## config.mk

```make
export PLATFORM = asap7
export DESIGN_NAME = mac_chain_controller_flat
export DESIGN_NICKNAME = d
export VERILOG_FILES = /design/src/rtl/mac_chain_controller_if.sv /design/src/rtl/mac_chain_controller.sv /design/src/flat_wrapper.sv
export SDC_FILE = /design/constraint.sdc
export NUM_CORES = 1
export LEC_CHECK = 0
export BUFFER_PORTS_ARGS = -buffer_cell BUFx2_ASAP7_75t_R
export CORE_MARGIN = 3
export CORE_UTILIZATION = 30
export CORNER = BC
export CTS_BUF_LIST = BUFx2_ASAP7_75t_R BUFx4_ASAP7_75t_R BUFx8_ASAP7_75t_R
export DETAILED_ROUTE_END_ITERATION = 10
export GPL_TIMING_DRIVEN = 0
export HOLD_SLACK_MARGIN = 3.0
export PLACE_DENSITY_LB_ADDON = 0.2
export SETUP_SLACK_MARGIN = 5.0
export SYNTH_ARGS = -nofsm -noshare
export SYNTH_HDL_FRONTEND = slang
export SYNTH_SLANG_ARGS = --single-unit
```

## constraint.sdc

```tcl
# times in ps, capacitances in fF
create_clock -name clock -period 185 [get_ports clock]
set_clock_uncertainty 20 [all_clocks]
set_input_delay 55.5 -clock clock [delete_from_list [all_inputs] [get_ports clock]]
set_output_delay 55.5 -clock clock [all_outputs]
set_load 1 [all_outputs]
```

## src/rtl/mac_chain_controller_if.sv

```systemverilog
// rtl/mac_chain_controller_if.sv - coefficient, sample and chain-output handshake bundle
interface mac_chain_controller_if #(
    parameter int COEFFICIENT_WIDTH = 16
);
    logic [COEFFICIENT_WIDTH-1:0] coeff_tdata;
    logic                         coeff_tvalid;
    logic                         coeff_tlast;
    logic                         coeff_tready;
    logic                         s_tvalid;
    logic                         s_tready;
    logic                         m_tvalid;
    logic                         m_tready;

    // Source/sink side: drives coefficients, samples and downstream ready
    modport master (
        output coeff_tdata, coeff_tvalid, coeff_tlast, s_tvalid, m_tready,
        input  coeff_tready, s_tready, m_tvalid
    );

    // Controller side
    modport slave (
        input  coeff_tdata, coeff_tvalid, coeff_tlast, s_tvalid, m_tready,
        output coeff_tready, s_tready, m_tvalid
    );
endinterface

```

## src/rtl/mac_chain_controller.sv

```systemverilog
// rtl/mac_chain_controller.sv - MAC chain sequencer (optional MAC_CHAIN_CONTROLLER_STATS_EN output counter)
module mac_chain_controller #(
    parameter int NUM_TAPS          = 8,
    parameter int COEFFICIENT_WIDTH = 16,
    parameter int LATENCY           = NUM_TAPS + 2
) (
    input  logic                         clock,
    input  logic                         reset,
    mac_chain_controller_if.slave        bus,
    input  logic                         reload_req,
    output logic [COEFFICIENT_WIDTH-1:0] coefficient_out,
    output logic [NUM_TAPS-1:0]          ce_coefficient,
    output logic                         ce_calculate,
    output logic                         chain_reset,
    output logic                         load_error,
    output logic [31:0]                  output_count
);
    localparam int IDX_W  = (NUM_TAPS > 1) ? $clog2(NUM_TAPS) : 1;
    localparam int FILL_W = $clog2(LATENCY + 1);

    localparam logic [1:0] ST_LOAD  = 2'd0;
    localparam logic [1:0] ST_RUN   = 2'd1;
    localparam logic [1:0] ST_DRAIN = 2'd2;

    logic [1:0]        state;
    logic [IDX_W-1:0]  tap_idx;
    logic [FILL_W-1:0] fill_count;
    logic              m_valid;
    logic              coeff_accept;
    logic              at_last_tap;
    logic              end_of_set;
    logic              out_handshake;

    // Coefficients are taken only in LOAD, and not during the chain_reset cycle after reset
    assign bus.coeff_tready = (state == ST_LOAD) && !chain_reset;
    // A sample may enter only when the chain output slot is free or being drained this cycle
    assign bus.s_tready     = (state == ST_RUN) && !chain_reset && (!m_valid || bus.m_tready);
    assign bus.m_tvalid     = m_valid;
    assign ce_calculate     = bus.s_tvalid && bus.s_tready;

    assign coeff_accept  = bus.coeff_tvalid && bus.coeff_tready;
    assign at_last_tap   = (tap_idx == IDX_W'(NUM_TAPS - 1));
    assign end_of_set    = bus.coeff_tlast || at_last_tap;
    assign out_handshake = m_valid && bus.m_tready;

    // Sequencer: coefficient loading, run/drain control, pipeline fill tracking
    always_ff @(posedge clock) begin
        if (reset) begin
            state           <= ST_LOAD;
            tap_idx         <= '0;
            fill_count      <= '0;
            m_valid         <= 1'b0;
            load_error      <= 1'b0;
            ce_coefficient  <= '0;
            coefficient_out <= '0;
            chain_reset     <= 1'b1;
        end else begin
            ce_coefficient <= '0;
            chain_reset    <= 1'b0;
            case (state)
                ST_LOAD: begin
                    if (coeff_accept) begin
                        coefficient_out <= bus.coeff_tdata;
                        ce_coefficient  <= NUM_TAPS'(1) << tap_idx;
                        if (end_of_set) begin
                            // A set is well formed only when tlast lands exactly on the final tap
                            if (bus.coeff_tlast != at_last_tap)
                                load_error <= 1'b1;
                            state       <= ST_RUN;
                            chain_reset <= 1'b1;
                            fill_count  <= '0;
                            tap_idx     <= '0;
                        end else begin
                            tap_idx <= tap_idx + IDX_W'(1);
                        end
                    end
                end
                ST_RUN: begin
                    if (reload_req)
                        state <= ST_DRAIN;
                end
                ST_DRAIN: begin
                    if (!m_valid || out_handshake) begin
                        state   <= ST_LOAD;
                        tap_idx <= '0;
                    end
                end
                default: state <= ST_LOAD;
            endcase

            // Output becomes valid once LATENCY samples have been pushed through the chain
            if (ce_calculate) begin
                if (fill_count != FILL_W'(LATENCY))
                    fill_count <= fill_count + FILL_W'(1);
                m_valid <= (fill_count >= FILL_W'(LATENCY - 1));
            end else if (out_handshake) begin
                m_valid <= 1'b0;
            end
        end
    end

`ifdef MAC_CHAIN_CONTROLLER_STATS_EN
    // Count chain outputs consumed downstream; wraps naturally at 2^32
    always_ff @(posedge clock) begin
        if (reset)
            output_count <= '0;
        else if (out_handshake)
            output_count <= output_count + 32'd1;
    end
`else
    assign output_count = '0;
`endif

endmodule

```

## src/flat_wrapper.sv

```systemverilog
// flat-port wrapper written by rule: the top's interface ports become plain ports
module mac_chain_controller_flat 
#(
    parameter int NUM_TAPS          = 8,
    parameter int COEFFICIENT_WIDTH = 16,
    parameter int LATENCY           = NUM_TAPS + 2
)
  (clock, reset, reload_req, coefficient_out, ce_coefficient, ce_calculate, chain_reset, load_error, output_count, bus_coeff_tdata, bus_coeff_tvalid, bus_coeff_tlast, bus_s_tvalid, bus_m_tready, bus_coeff_tready, bus_s_tready, bus_m_tvalid);
  mac_chain_controller_if #(.COEFFICIENT_WIDTH(COEFFICIENT_WIDTH)) bus_i ();
  input  logic clock;
  input  logic reset;
  input  logic reload_req;
  output logic [COEFFICIENT_WIDTH-1:0] coefficient_out;
  output logic [NUM_TAPS-1:0] ce_coefficient;
  output logic ce_calculate;
  output logic chain_reset;
  output logic load_error;
  output logic [31:0] output_count;
  input wire logic [$bits(bus_i.coeff_tdata)-1:0] bus_coeff_tdata;
  input wire logic [$bits(bus_i.coeff_tvalid)-1:0] bus_coeff_tvalid;
  input wire logic [$bits(bus_i.coeff_tlast)-1:0] bus_coeff_tlast;
  input wire logic [$bits(bus_i.s_tvalid)-1:0] bus_s_tvalid;
  input wire logic [$bits(bus_i.m_tready)-1:0] bus_m_tready;
  output wire logic [$bits(bus_i.coeff_tready)-1:0] bus_coeff_tready;
  output wire logic [$bits(bus_i.s_tready)-1:0] bus_s_tready;
  output wire logic [$bits(bus_i.m_tvalid)-1:0] bus_m_tvalid;
  assign bus_i.coeff_tdata = bus_coeff_tdata;
  assign bus_i.coeff_tvalid = bus_coeff_tvalid;
  assign bus_i.coeff_tlast = bus_coeff_tlast;
  assign bus_i.s_tvalid = bus_s_tvalid;
  assign bus_i.m_tready = bus_m_tready;
  assign bus_coeff_tready = bus_i.coeff_tready;
  assign bus_s_tready = bus_i.s_tready;
  assign bus_m_tvalid = bus_i.m_tvalid;
  mac_chain_controller #(.NUM_TAPS(NUM_TAPS), .COEFFICIENT_WIDTH(COEFFICIENT_WIDTH), .LATENCY(LATENCY)) u_core (.clock(clock), .reset(reset), .bus(bus_i), .reload_req(reload_req), .coefficient_out(coefficient_out), .ce_coefficient(ce_coefficient), .ce_calculate(ce_calculate), .chain_reset(chain_reset), .load_error(load_error), .output_count(output_count));
endmodule
```

==> results by stage, run 1 <==
Final layout:
- The fill cell instance count of the final layout is 465.
- 0 antenna diodes ended up in the layout.
- The post-layout instance area is 37.5 sq um.
- The net count reported at finish is 353.
- The synthesis-to-layout area growth is 45.1%.
- The share of cells above drive strength 1 is 55.6%.

Drt:
- Dividing the detail-routed wire length by the instance count gives 1.83 um.
- The total via count after detailed routing is 2029.
- The via density per instance is 5.11.
- Before antenna repair, the detailed router went through 4 iterations.
- The length of routed M3 wiring is 285 um.
- The detailed router put a total of 237 um of wire on M2.
- After detailed routing, the total wire length is 728 um.
- The amount of wire on M4 after detailed routing is 108 um.
- The highest layer used for signal routing is M5.
- For this run, design rule violations remaining after detail routing come to 0.
- The violation count after the first detailed-routing iteration is 25.
- In this run the remaining antenna-violating nets after routing total 0.

Timing:
- After layout, the worst path uses 128% of the clock period.
- The tightest slew margin relative to the limit is 86.6%.
- The number of hold violations in the final report is 0.
- The number of failing setup endpoints in the final timing report is 25.
- The number of pins exceeding their max-slew limit in the final report is 0.
- Setup repair after global routing could not meet its margin everywhere.
- The slew at the pin closest to its max-slew limit is 42.9 ps.
- Once routing completed, OpenROAD measured the worst setup slack at -52.0 ps.
- The final critical path time including I/O delays and setup is 237 ps.
- The fmax is 4220 MHz.

Critical path:
- In this run the worst path has a maximum fanout of 2.
- The setup path with the least slack is of type flop to output port.
- For the worst setup path, the data required time is 110 ps.
- Data on the critical path arrives at its endpoint at 161 ps.
- Walking the worst path, the cells encountered are NOR2x2 -> OR5x2 -> INVx2 -> BUFx3.
- In this design, the stage delay of the slowest critical-path cell is 49 ps.
- The largest individual stage delay along the critical path comes from the cell DFFHQNx1_ASAP7_75t_R.
- The kind of end point of the critical path is an output port.
- The startpoint type of the worst setup path is a flop.

Clock network:
- TritonCTS created 5 clock buffers.
- For this design, the CTS-stage hold fixing added 0 buffers.
- The clock tree synthesis step divided the H-tree into 2 levels.
- The total number of clock tree sinks is 36.
- The later-pin clock latency in the skew report is 40 ps.
- TritonCTS built the clock tree.
- Clock-pin slew was measured on the worst setup and hold paths at 29 ps.
- The clock tree buffer depth is 2.
- The library cell used as clock root buffer is BUFx2_ASAP7_75t_R.

Placement:
- The number of port buffers is 52.
- Summed over all nets, the half-perimeter wirelength after detailed placement is 578 um.
- The total cell area at the placement stage is 33.1 sq um.
- Prior to clock tree synthesis, the placed netlist has a worst setup slack of -46.0 ps.
- The weighted congestion at the end of routability-driven global placement is 0.499.

Power:
- The design draws 0.634 mW.
- The leakage power of the design is 27.3 nW.
- In this run the power density over the cells is 16900 nW/um^2.
- The maximum resistive drop on vdd is 0.00371 V.

Floorplanning:
- The floorplan step defined a die boundary enclosing 234 sq um.
- The cell row count is 33.
- The vertical die dimension is 15.3 um.
- The I/O pin count is 85.
- For this configuration, the core starts out at a cell density of 31.4%.
- The placeable core region is 82.3 sq um.
- The overall die width is 15.3 um.

Yosys:
- The synthesized design spends more area on one cell type than any other, namely DFFHQNx1_ASAP7_75t_R.
- INVx1_ASAP7_75t_R is the most common cell in the netlist.
- The share of the yosys chip area belonging to registers is 40.6%.
- Ranked by total cell area, the synthesized netlist is headed by DFFHQNx1_ASAP7_75t_R, BUFx2_ASAP7_75t_R, OA211x2_ASAP7_75t_R.
- The dominant register cell in the synthesized netlist is DFFHQNx1_ASAP7_75t_R.
- Sorting the synthesized cells by how often they occur yields INVx1_ASAP7_75t_R, DFFHQNx1_ASAP7_75t_R, BUFx2_ASAP7_75t_R.
- After synthesis the cells add up to 25.9 sq um.
- The fraction of registers with async set or reset after synthesis is 0%.
- The gate count after technology mapping is 216.
- The Yosys warning count is 1.
- The number of unique standard cell types used by synthesis is 30.
- The average cell area after synthesis is 0.120 sq um.
- The share of the synthesized area in the top cell type is 40.6%.
- Counting flops and latches in the post-synthesis netlist gives 36.

GRT:
- The global-route wire length before repair is 1050 um.
- The pin count of the biggest net entering global routing is 14.
- The number of global-route vias before repair came to 1871.
- For this run the aggregate overflow at the end of global routing stands at 0.
- The combined global-route utilization of all metal layers is 3.66%.

Run status:
- The flow ran to the end, but the final reports show violations.
- The checks that failed: setup timing.

Run:
- The tool flagged a number of max-cap violations equal to 0.

Hold path:
- The worst min-delay path category is input port to flop.
==> cells in the final DEF, fill, tap and decap left out, types with 2 or more instances in the layout <==
cell,n
BUFx6f_ASAP7_75t_R,16
BUFx3_ASAP7_75t_R,44
DFFHQNx2_ASAP7_75t_R,2
OR2x6_ASAP7_75t_R,4
OR2x2_ASAP7_75t_R,10
OR3x1_ASAP7_75t_R,8
OR4x1_ASAP7_75t_R,2
TIELOx1_ASAP7_75t_R,32
INVx2_ASAP7_75t_R,3
AND3x4_ASAP7_75t_R,3
AND4x1_ASAP7_75t_R,2
OA211x2_ASAP7_75t_R,19
OA21x2_ASAP7_75t_R,5
BUFx2_ASAP7_75t_R,62
INVx1_ASAP7_75t_R,38
AND3x1_ASAP7_75t_R,11
OR2x4_ASAP7_75t_R,6
INVx3_ASAP7_75t_R,2
AOI21x1_ASAP7_75t_R,6
AO21x1_ASAP7_75t_R,4
OR5x1_ASAP7_75t_R,4
DFFHQNx1_ASAP7_75t_R,34
==> critical path: cells and delay by family (launching register included) <==
kind / cells / cell delay (ps)
AND/OR/NAND/NOR: 2 / 51
buffers and inverters: 2 / 21
flip-flops: 1 / 49
==> timing repair <==
item | 4_1_cts | 5_1_grt
setup buffers | 13 | 11
endpoints found under the setup margin | 17 | 60
pin swaps | 25 | 5
gates resized for setup | 19 | 42
gates cloned | 1 | 1
==> kinds of logic after synthesis <==
family | share of synthesized area (%)
compound gates | 16.3
xor+xnor | 0.620
buf+inv | 20.3
flops | 40.6
other cells | 0.169
simple gates | 22.0
==> report_power, final <==
part | total, mW | internal (mW) | switching (mW)
Clock | 0.163 | 0.0488 | 0.114
Combinational | 0.158 | 0.0980 | 0.0597
Sequential | 0.313 | 0.308 | 0.00464
==> registers in the layout, summed over array words and instances (netlist names) <==
name,count
u_core.coefficient_out,16
u_core.ce_coefficient,8
u_core.fill_count,4
u_core.tap_idx,3
u_core.state,2
u_core.bus.m_tvalid,1
u_core.chain_reset,1
u_core.load_error,1
==> through the flow <==
step	hold WS [ps]	setup TNS (ps)	std cells	util (%)
5_1_grt	10.6	-405	397	45.6
4_1_cts	12.1	-187	387	43.4
3_3_place_gp	26.1	-329	365	40.2
3_5_place_dp	26.2	-338	365	40.2
2_1_floorplan	24.6	-9.08	247	-
6_report	13.0	-276	397	45.6
==> final cells by class <==
| class | instances | area [sq um] | area share [%] |
|---|---|---|---|
| Multi-Input combinational cell | 95 | 10.7 | 28.4 |
| Sequential cell | 36 | 10.5 | 28.1 |
| Timing Repair Buffer | 76 | 6.90 | 18.4 |
| Buffer | 42 | 3.54 | 9.44 |
| Tap cell | 66 | 1.92 | 5.13 |
| Inverter | 42 | 1.91 | 5.09 |
| Tie cell | 32 | 1.40 | 3.73 |
| Clock buffer | 5 | 0.365 | 0.972 |
| Clock inverter | 3 | 0.277 | 0.738 |
==> final timing paths <==
kind,start,slack (ps),endpoint,depth (start not counted)
setup reg to reg,u_core.bus.m_tvalid,-10,u_core.tap_idx[2],7
hold / removal,bus_coeff_tdata[7],13,u_core.coefficient_out[7],2
hold reg to reg,u_core.fill_count[3],30,u_core.bus.m_tvalid,2
setup / recovery,u_core.bus.m_tvalid,-52,ce_calculate,4
==> layer usage <==
| layer | vias to the layer above | track usage (%) |
|---|---|---|
| M6 | 0 | 0 |
| M2 | 970 | 6.30 |
| M1 | 865 | - |
| M3 | 135 | 5.94 |
| M4 | 59 | 3.05 |
| M5 | 0 | 3.15 |
| M7 | - | 0 |
Power figures use the tool's default switching activity.
==> run 2, diff against run 1 <==
--- a/config.mk
+++ b/config.mk
@@ -6,12 +6,14 @@
 export NUM_CORES = 1
 export LEC_CHECK = 0
 export BUFFER_PORTS_ARGS = -buffer_cell BUFx2_ASAP7_75t_R
+export CAP_MARGIN = 40
+export CELL_PAD_IN_SITES_DETAIL_PLACEMENT = 0
+export CELL_PAD_IN_SITES_GLOBAL_PLACEMENT = 1
 export CORE_MARGIN = 3
 export CORE_UTILIZATION = 30
 export CORNER = BC
 export CTS_BUF_LIST = BUFx2_ASAP7_75t_R BUFx4_ASAP7_75t_R BUFx8_ASAP7_75t_R
 export DETAILED_ROUTE_END_ITERATION = 10
-export GPL_TIMING_DRIVEN = 0
 export HOLD_SLACK_MARGIN = 3.0
 export PLACE_DENSITY_LB_ADDON = 0.2
 export SETUP_SLACK_MARGIN = 5.0
==> run 2 against run 1 <==
  * The flow still finishes with violations (setup timing)
  * Non-clock buffer count decreased by 26
  * Hold slack got worse by 5.8 ps
  * Register-to-register slack got worse by 9 ps
  * Total power decreased by 0.29%
  * Wire length decreased by 1.2%
  * Design area decreased by 4.8%
  * Clock-buffer cell count increased by 1
  * First-iteration DRC count increased by 12%
  * Critical endpoint unchanged
==> results by stage, run 2 (same netlist as run 1, synthesis figures left out) <==
Timing:
- The final hold slack was 7.22 ps (was 13.0 ps).
- The slew at the pin closest to its max-slew limit was 39.2 ps (was 42.9 ps).
- The number of pins exceeding their max-slew limit in the final report is 0 (unchanged).
- The worst path setup slack after routing is -45.1 ps (was -52.0 ps).
- The final-layout setup total negative slack is -398 ps (was -276 ps).
- The fraction of the cycle the final worst path needs is 124% (was 128%).
- The final critical path time including I/O delays and setup came to 230 ps (was 237 ps).
- The tightest slew margin relative to the limit was 87.7% (was 86.6%).
- The number of failing setup endpoints in the final timing report was 35 (was 25).
- The number of hold violations in the final report is 0 (unchanged).
- Setup repair after global routing missed its margin: true (unchanged).
- The fmax was 4350 MHz (was 4220 MHz).

Final layout:
- The number of antenna cells inserted is 0 (unchanged).
- The most common cell after layout, fill and taps aside is BUFx3_ASAP7_75t_R (was BUFx2_ASAP7_75t_R).
- The post-layout instance area is 35.7 sq um (was 37.5 sq um).
- The share of cells above drive strength 1 is 51.8% (was 55.6%).
- The most flop-heavy register was u_core.coefficient_out (unchanged).
- The net count reported at finish was 327 (was 353).
- The number of flip-flops under the largest register name came to 16 (unchanged).
- Largest registers: u_core.coefficient_out x16, u_core.ce_coefficient x8, u_core.fill_count x4 (unchanged).
- The synthesis-to-layout area growth came to 38.1% (was 45.1%).
- Highest-count cells in the layout ignoring fill and taps: BUFx3_ASAP7_75t_R, INVx1_ASAP7_75t_R, BUFx2_ASAP7_75t_R, DFFHQNx1_ASAP7_75t_R, TIELOx1_ASAP7_75t_R (was BUFx2_ASAP7_75t_R, BUFx3_ASAP7_75t_R, INVx1_ASAP7_75t_R, DFFHQNx1_ASAP7_75t_R, TIELOx1_ASAP7_75t_R).
- The fill cell instance count of the final layout came to 453 (was 465).

Critical path:
- The start-to-end type of the worst setup path is flop to output port (unchanged).
- The required time of the worst setup path is 110 ps (about the same).
- The cell count of the worst reg-to-reg path is 7 (unchanged).
- The maximum fanout encountered on the critical timing path is 2 (unchanged).
- Chain of cells forming the critical path: NOR2x2 -> OR5x2 -> INVx2 -> BUFx3 (unchanged).
- The master of the slowest instance on the critical path was DFFHQNx1_ASAP7_75t_R (unchanged).
- The number of buffers and inverters on the critical path is 2 (unchanged).
- The startpoint type of the worst setup path is a flop (unchanged).
- The critical path's largest stage delay is 49 ps (about the same).
- The family with the most delay on the worst path is flip-flops (was simple AND/OR/NAND/NOR gates).
- The depth of the critical timing path with buffers and inverters included is 4 (unchanged).
- The kind of end point of the critical path is an output port (unchanged).
- The data arrival time of the worst path was 155 ps (was 161 ps).

Clock network:
- The library cell used as clock root buffer is BUFx2_ASAP7_75t_R (unchanged).
- The clock tree from TritonCTS is built (unchanged).
- The clock tree buffer depth is 2 (unchanged).
- The number of hold buffers added after CTS is 0 (unchanged).
- The TritonCTS buffer count is 5 (unchanged).
- The clock transition time at the flip-flop clock pins of the worst setup and hold paths was 25 ps (was 29 ps).
- The H-tree depth was 2 (unchanged).
- The total number of clock tree sinks is 36 (unchanged).
- The later-pin clock latency in the skew report is 38 ps (was 40 ps).

Placement:
- The placed wire-length estimate is 574 um (was 578 um).
- The weighted congestion at the end of routability-driven global placement is 0.489 (was 0.499).
- The total cell area at the placement stage came to 31.7 sq um (was 33.1 sq um).
- The worst setup slack before clock tree synthesis was -32.2 ps (was -46.0 ps).
- The number of port buffers came to 52 (unchanged).

GRT:
- The combined global-route utilization of all metal layers is 3.58% (was 3.66%).
- The number of global-route vias before repair is 1789 (was 1871).
- The global-route wire length before repair came to 1010 um (was 1050 um).
- The pin count of the biggest net entering global routing is 17 (was 14).
- The total overflow reported by the global router was 0 (unchanged).

Run:
- The max-cap violation count is 0 (unchanged).

Drt:
- The per-cell routed wire length is 1.94 um (was 1.83 um).
- The count of antenna-violating nets left after detailed routing is 0 (unchanged).
- The violation count after the first detailed-routing iteration came to 28 (was 25).
- The number of detailed-route iterations in the first pass is 4 (unchanged).
- The count of unresolved DRC violations after routing is 0 (unchanged).
- The via density per instance was 5.17 (was 5.11).
- The total via count after detailed routing is 1917 (was 2029).
- The final routed wirelength across all metal layers is 719 um (was 728 um).

Run status:
- Status: finished with violations (unchanged).
- Violated checks: setup timing (unchanged).

Floorplanning:
- The overall die width is 15.3 um (unchanged).
- The placeable core region is 82.3 sq um (unchanged).
- The I/O pin count was 85 (unchanged).
- The vertical die dimension was 15.3 um (unchanged).
- The initial cell density of the core is 31.4% (unchanged).
- The overall die area is 234 sq um (unchanged).
- The cell row count is 33 (unchanged).

Power:
- The power density over the cells is 17700 nW/um^2 (was 16900 nW/um^2).
- The switching power share of the total is 26.0% (was 28.2%).
- The clock network fraction of design power is 26.3% (was 25.7%).
- The switching power total is 0.165 mW (was 0.179 mW).
- The share of total power in sequential cells is 49.5% (was 49.4%).
- The maximum resistive drop on vdd is 0.00398 V (was 0.00371 V).
- The total power draw is 0.632 mW (was 0.634 mW).
- The cell internal power dissipation is 0.467 mW (was 0.455 mW).
- The combinational share of power came to 24.2% (was 24.9%).
- The leakage power of the design is 25.0 nW (was 27.3 nW).

Hold path:
- The depth of the worst hold-timing path is 2 (unchanged).
- The worst min-delay path category was input port to flop (unchanged).
==> run 2: cell count changes in the layout (fill, tap and decap cells not counted), moves of 2 or more <==
| cell | before | now |
|---|---|---|
| OR2x4_ASAP7_75t_R | 6 | 0 |
| BUFx2_ASAP7_75t_R | 62 | 36 |
| BUFx6f_ASAP7_75t_R | 16 | 13 |
| OR2x6_ASAP7_75t_R | 4 | 9 |
| INVx2_ASAP7_75t_R | 3 | 5 |
| BUFx3_ASAP7_75t_R | 44 | 48 |
==> run 2: worst paths after layout <==
check,slack [ps],endpoint,start
hold reg to reg,26,u_core.load_error,u_core.load_error
hold / removal,7,u_core.fill_count[0],reset
setup reg to reg,-18,u_core.tap_idx[2],u_core.state[1]
setup / recovery,-45,ce_calculate,u_core.bus.m_tvalid
==> run 2: layout make-up <==
type                            count  area [sq um]  share of cell area [%]
Clock buffer                        6         0.539                    1.51
Tap cell                           66          1.92                    5.39
Inverter                           42          1.91                    5.35
Multi-Input combinational cell     95          10.9                    30.6
Sequential cell                    36          10.5                    29.5
Clock inverter                      2         0.117                   0.327
Tie cell                           32          1.40                    3.92
Timing Repair Buffer               92          8.35                    23.4
==> run 2: per-layer routing <==
| layer | vias up | routed length, um | GRT usage [%] |
|---|---|---|---|
| M7 | - | 0 | 0 |
| M6 | 0 | 0 | 0 |
| M5 | 0 | 79 | 2.61 |
| M4 | 55 | 113 | 3.41 |
| M3 | 112 | 278 | 5.69 |
| M2 | 937 | 248 | 6.31 |
| M1 | 813 | - | - |
==> run 2: stage by stage <==
step	utilization, %	std cells
finish	43.4	371
global route	43.4	371
CTS	40.9	359
detailed placement	38.5	344
global placement	38.5	344
floorplan	-	247
==> run 2: repair_timing <==
| action | CTS | global route |
|---|---|---|
| setup buffers | 5 | 14 |
| gates cloned | 2 | 1 |
| resized for setup | 19 | 38 |
| pin swaps | 9 | 20 |
| endpoints found under the setup margin | 23 | 53 |
==> run 2: power groups by stage <==
stage,logic [mW],registers [mW],clock network [mW]
2_1_floorplan,0.0948,0.324,0
3_3_place_gp,0.118,0.325,0
3_5_place_dp,0.118,0.325,0
4_1_cts,0.130,0.313,0.169
5_1_grt,0.162,0.314,0.178
6_report,0.153,0.313,0.166
==> run 3, diff against run 2 <==
--- a/config.mk
+++ b/config.mk
@@ -5,12 +5,12 @@
 export SDC_FILE = /design/constraint.sdc
 export NUM_CORES = 1
 export LEC_CHECK = 0
-export BUFFER_PORTS_ARGS = -buffer_cell BUFx2_ASAP7_75t_R
+export BUFFER_PORTS_ARGS = -buffer_cell BUFx4_ASAP7_75t_R
 export CAP_MARGIN = 40
 export CELL_PAD_IN_SITES_DETAIL_PLACEMENT = 0
 export CELL_PAD_IN_SITES_GLOBAL_PLACEMENT = 1
 export CORE_MARGIN = 3
-export CORE_UTILIZATION = 30
+export CORE_UTILIZATION = 34
 export CORNER = BC
 export CTS_BUF_LIST = BUFx2_ASAP7_75t_R BUFx4_ASAP7_75t_R BUFx8_ASAP7_75t_R
 export DETAILED_ROUTE_END_ITERATION = 10
==> run 3 against run 2 <==
  * The run still ends with setup timing unresolved
  * Sequential cell count is the same
  * Sequential share of layout area shrank 1.1 points
  * Cell count shrank 1.1%
  * Combinational power grew 4%
  * Clock-buffer cell count shrank 1
  * Largest cell class unchanged
  * Highest routed layer unchanged
==> results by stage, run 3 (same netlist as run 1, synthesis figures left out) <==
Run status:
- Status: finished with violations (unchanged).
- Violated checks: setup timing (unchanged).

Power:
- The clock network fraction of design power came to 24.3% (was 26.3%).
- The power density over the cells is 16900 nW/um^2 (was 17700 nW/um^2).
- The maximum resistive drop on vdd was 0.00325 V (was 0.00398 V).
- The switching power total was 0.170 mW (was 0.165 mW).
- The switching power share of the total came to 27.3% (was 26.0%).
- The total power draw is 0.625 mW (was 0.632 mW).
- The cell internal power dissipation is 0.454 mW (was 0.467 mW).
- The leakage power of the design is 26.7 nW (was 25.0 nW).
- The combinational share of power is 25.4% (was 24.2%).
- The share of total power in sequential cells is 50.2% (was 49.5%).

Floorplanning:
- The cell row count was 31 (was 33).
- The initial cell density of the core was 35.5% (was 31.4%).
- The I/O pin count was 85 (unchanged).
- The vertical die dimension is 14.7 um (was 15.3 um).
- The overall die width is 14.7 um (was 15.3 um).
- The overall die area was 217 sq um (was 234 sq um).
- The placeable core region is 72.8 sq um (was 82.3 sq um).

Final layout:
- Highest-count cells in the layout ignoring fill and taps: INVx1_ASAP7_75t_R, DFFHQNx1_ASAP7_75t_R, TIELOx1_ASAP7_75t_R, BUFx3_ASAP7_75t_R, BUFx4f_ASAP7_75t_R (was BUFx3_ASAP7_75t_R, INVx1_ASAP7_75t_R, BUFx2_ASAP7_75t_R, DFFHQNx1_ASAP7_75t_R, TIELOx1_ASAP7_75t_R).
- The number of antenna cells inserted is 0 (unchanged).
- The synthesis-to-layout area growth is 43.3% (was 38.1%).
- The share of cells above drive strength 1 is 52.5% (was 51.8%).
- The most flop-heavy register is u_core.coefficient_out (unchanged).
- The post-layout instance area was 37.0 sq um (was 35.7 sq um).
- The net count reported at finish is 327 (unchanged).
- Largest registers: u_core.coefficient_out x16, u_core.ce_coefficient x8, u_core.fill_count x4 (unchanged).
- The number of flip-flops under the largest register name is 16 (unchanged).
- The fill cell instance count of the final layout came to 416 (was 453).

GRT:
- The global-route wire length before repair is 1000 um (was 1010 um).
- The number of global-route vias before repair came to 1819 (was 1789).
- The total overflow reported by the global router is 0 (unchanged).
- The combined global-route utilization of all metal layers is 3.78% (was 3.58%).
- The pin count of the biggest net entering global routing was 14 (was 17).

Timing:
- The worst path setup slack after routing was -48.2 ps (was -45.1 ps).
- The final critical path time including I/O delays and setup is 233 ps (was 230 ps).
- The slew at the pin closest to its max-slew limit is 39.8 ps (was 39.2 ps).
- The fraction of the cycle the final worst path needs came to 126% (was 124%).
- The number of failing setup endpoints in the final timing report came to 34 (was 35).
- The number of pins exceeding their max-slew limit in the final report came to 0 (unchanged).
- The tightest slew margin relative to the limit came to 87.6% (was 87.7%).
- The number of hold violations in the final report is 0 (unchanged).
- The fmax is 4290 MHz (was 4350 MHz).
- Setup repair after global routing missed its margin: true (unchanged).

Critical path:
- Chain of cells forming the critical path: INVx3 -> OR5x2 -> INVx2 -> BUFx6f (was NOR2x2 -> OR5x2 -> INVx2 -> BUFx3).
- The kind of end point of the critical path is an output port (unchanged).
- The number of buffers and inverters on the critical path came to 3 (was 2).
- The master of the slowest instance on the critical path was DFFHQNx2_ASAP7_75t_R (was DFFHQNx1_ASAP7_75t_R).
- The family with the most delay on the worst path was flip-flops (unchanged).
- The critical path's largest stage delay came to 50 ps (was 49 ps).
- The data arrival time of the worst path is 158 ps (was 155 ps).
- The start-to-end type of the worst setup path is flop to output port (unchanged).
- The maximum fanout encountered on the critical timing path is 2 (unchanged).
- The startpoint type of the worst setup path is a flop (unchanged).
- The required time of the worst setup path is 110 ps (about the same).
- The flop-to-flop setup slack is -14 ps (was -18 ps).

Clock network:
- The clock tree from TritonCTS is built (unchanged).
- The later-pin clock latency in the skew report is 39 ps (was 38 ps).
- The number of hold buffers added after CTS is 0 (unchanged).
- The library cell used as clock root buffer is BUFx2_ASAP7_75t_R (unchanged).
- The TritonCTS buffer count came to 5 (unchanged).
- The total number of clock tree sinks is 36 (unchanged).
- The H-tree depth came to 2 (unchanged).
- The clock tree buffer depth came to 2 (unchanged).
- The clock transition time at the flip-flop clock pins of the worst setup and hold paths came to 27 ps (was 25 ps).

Drt:
- The total via count after detailed routing is 1949 (was 1917).
- The violation count after the first detailed-routing iteration is 21 (was 28).
- The amount of wire on M4 after detailed routing was 102 um (was 113 um).
- The per-cell routed wire length is 1.89 um (was 1.94 um).
- The count of antenna-violating nets left after detailed routing was 0 (unchanged).
- The length of routed M3 wiring is 271 um (was 278 um).
- The count of unresolved DRC violations after routing is 0 (unchanged).
- The wire length on M2 is 242 um (was 248 um).
- The final routed wirelength across all metal layers is 695 um (was 719 um).
- The number of detailed-route iterations in the first pass came to 4 (unchanged).
- The via density per instance is 5.31 (was 5.17).

Placement:
- The weighted congestion at the end of routability-driven global placement is 0.500 (was 0.489).
- The number of port buffers is 52 (unchanged).
- The placed wire-length estimate is 558 um (was 574 um).
- The worst setup slack before clock tree synthesis is -37.8 ps (was -32.2 ps).
- The total cell area at the placement stage is 33.1 sq um (was 31.7 sq um).

Hold path:
- The worst min-delay path category is input port to flop (unchanged).

Run:
- The max-cap violation count is 0 (unchanged).
-- run 3: path summary, 6_finish.rpt --
path | endpoint | startpoint | cells past startpoint
worst max-delay path | ce_calculate | u_core.state[1] | 4
worst min-delay path | u_core.fill_count[0] | reset | 2
worst max register to register | u_core.coefficient_out[10] | u_core.state[1] | 7
worst min register to register | u_core.bus.m_tvalid | u_core.fill_count[3] | 2
-- run 3: final cells by class --
cell class | instances | area [sq um] | area share, %
clock buffer | 5 | 0.365 | 0.984
clock inverter | 3 | 0.219 | 0.590
inverter | 42 | 1.95 | 5.27
multi-input combinational | 95 | 10.6 | 28.6
sequential | 36 | 10.5 | 28.4
tap | 62 | 1.81 | 4.88
tie | 32 | 1.40 | 3.78
timing repair buffer | 92 | 10.2 | 27.5
-- run 3: repair_timing --
item	CTS	global route
hold endpoints to repair	0	0
endpoints found under the setup margin	41	63
gates resized for setup	44	23
cloned	2	0
pin swaps	13	8
setup buffers	10	10
-- run 3: per-stage QoR --
| stage | hold slack (ps) | TNS, ps | instances | utilization, % |
|---|---|---|---|---|
| 6_report | 8.10 | -369 | 367 | 50.9 |
| 2_1_floorplan | 24.6 | -9.08 | 247 | - |
| 4_1_cts | 7.01 | -409 | 360 | 49.4 |
| 3_5_place_dp | 25.9 | -374 | 341 | 45.5 |
| 3_3_place_gp | 26.2 | -384 | 341 | 45.5 |
| 5_1_grt | 7.20 | -569 | 367 | 50.9 |
-- run 3: power by group through the flow --
stage	Combinational, mW	Clock, mW	Sequential, mW
after floorplan	0.0948	0	0.324
after global placement	0.133	0	0.325
after detailed placement	0.133	0	0.325
after CTS	0.151	0.156	0.313
after global routing	0.168	0.164	0.314
final	0.159	0.152	0.314
-- run 3: routing by layer --
metal,share of wire [%],track usage [%]
M2,35,6.83
M3,39,6.21
M4,15,3.23
M5,11,2.65
M6,0,0
M7,0,0
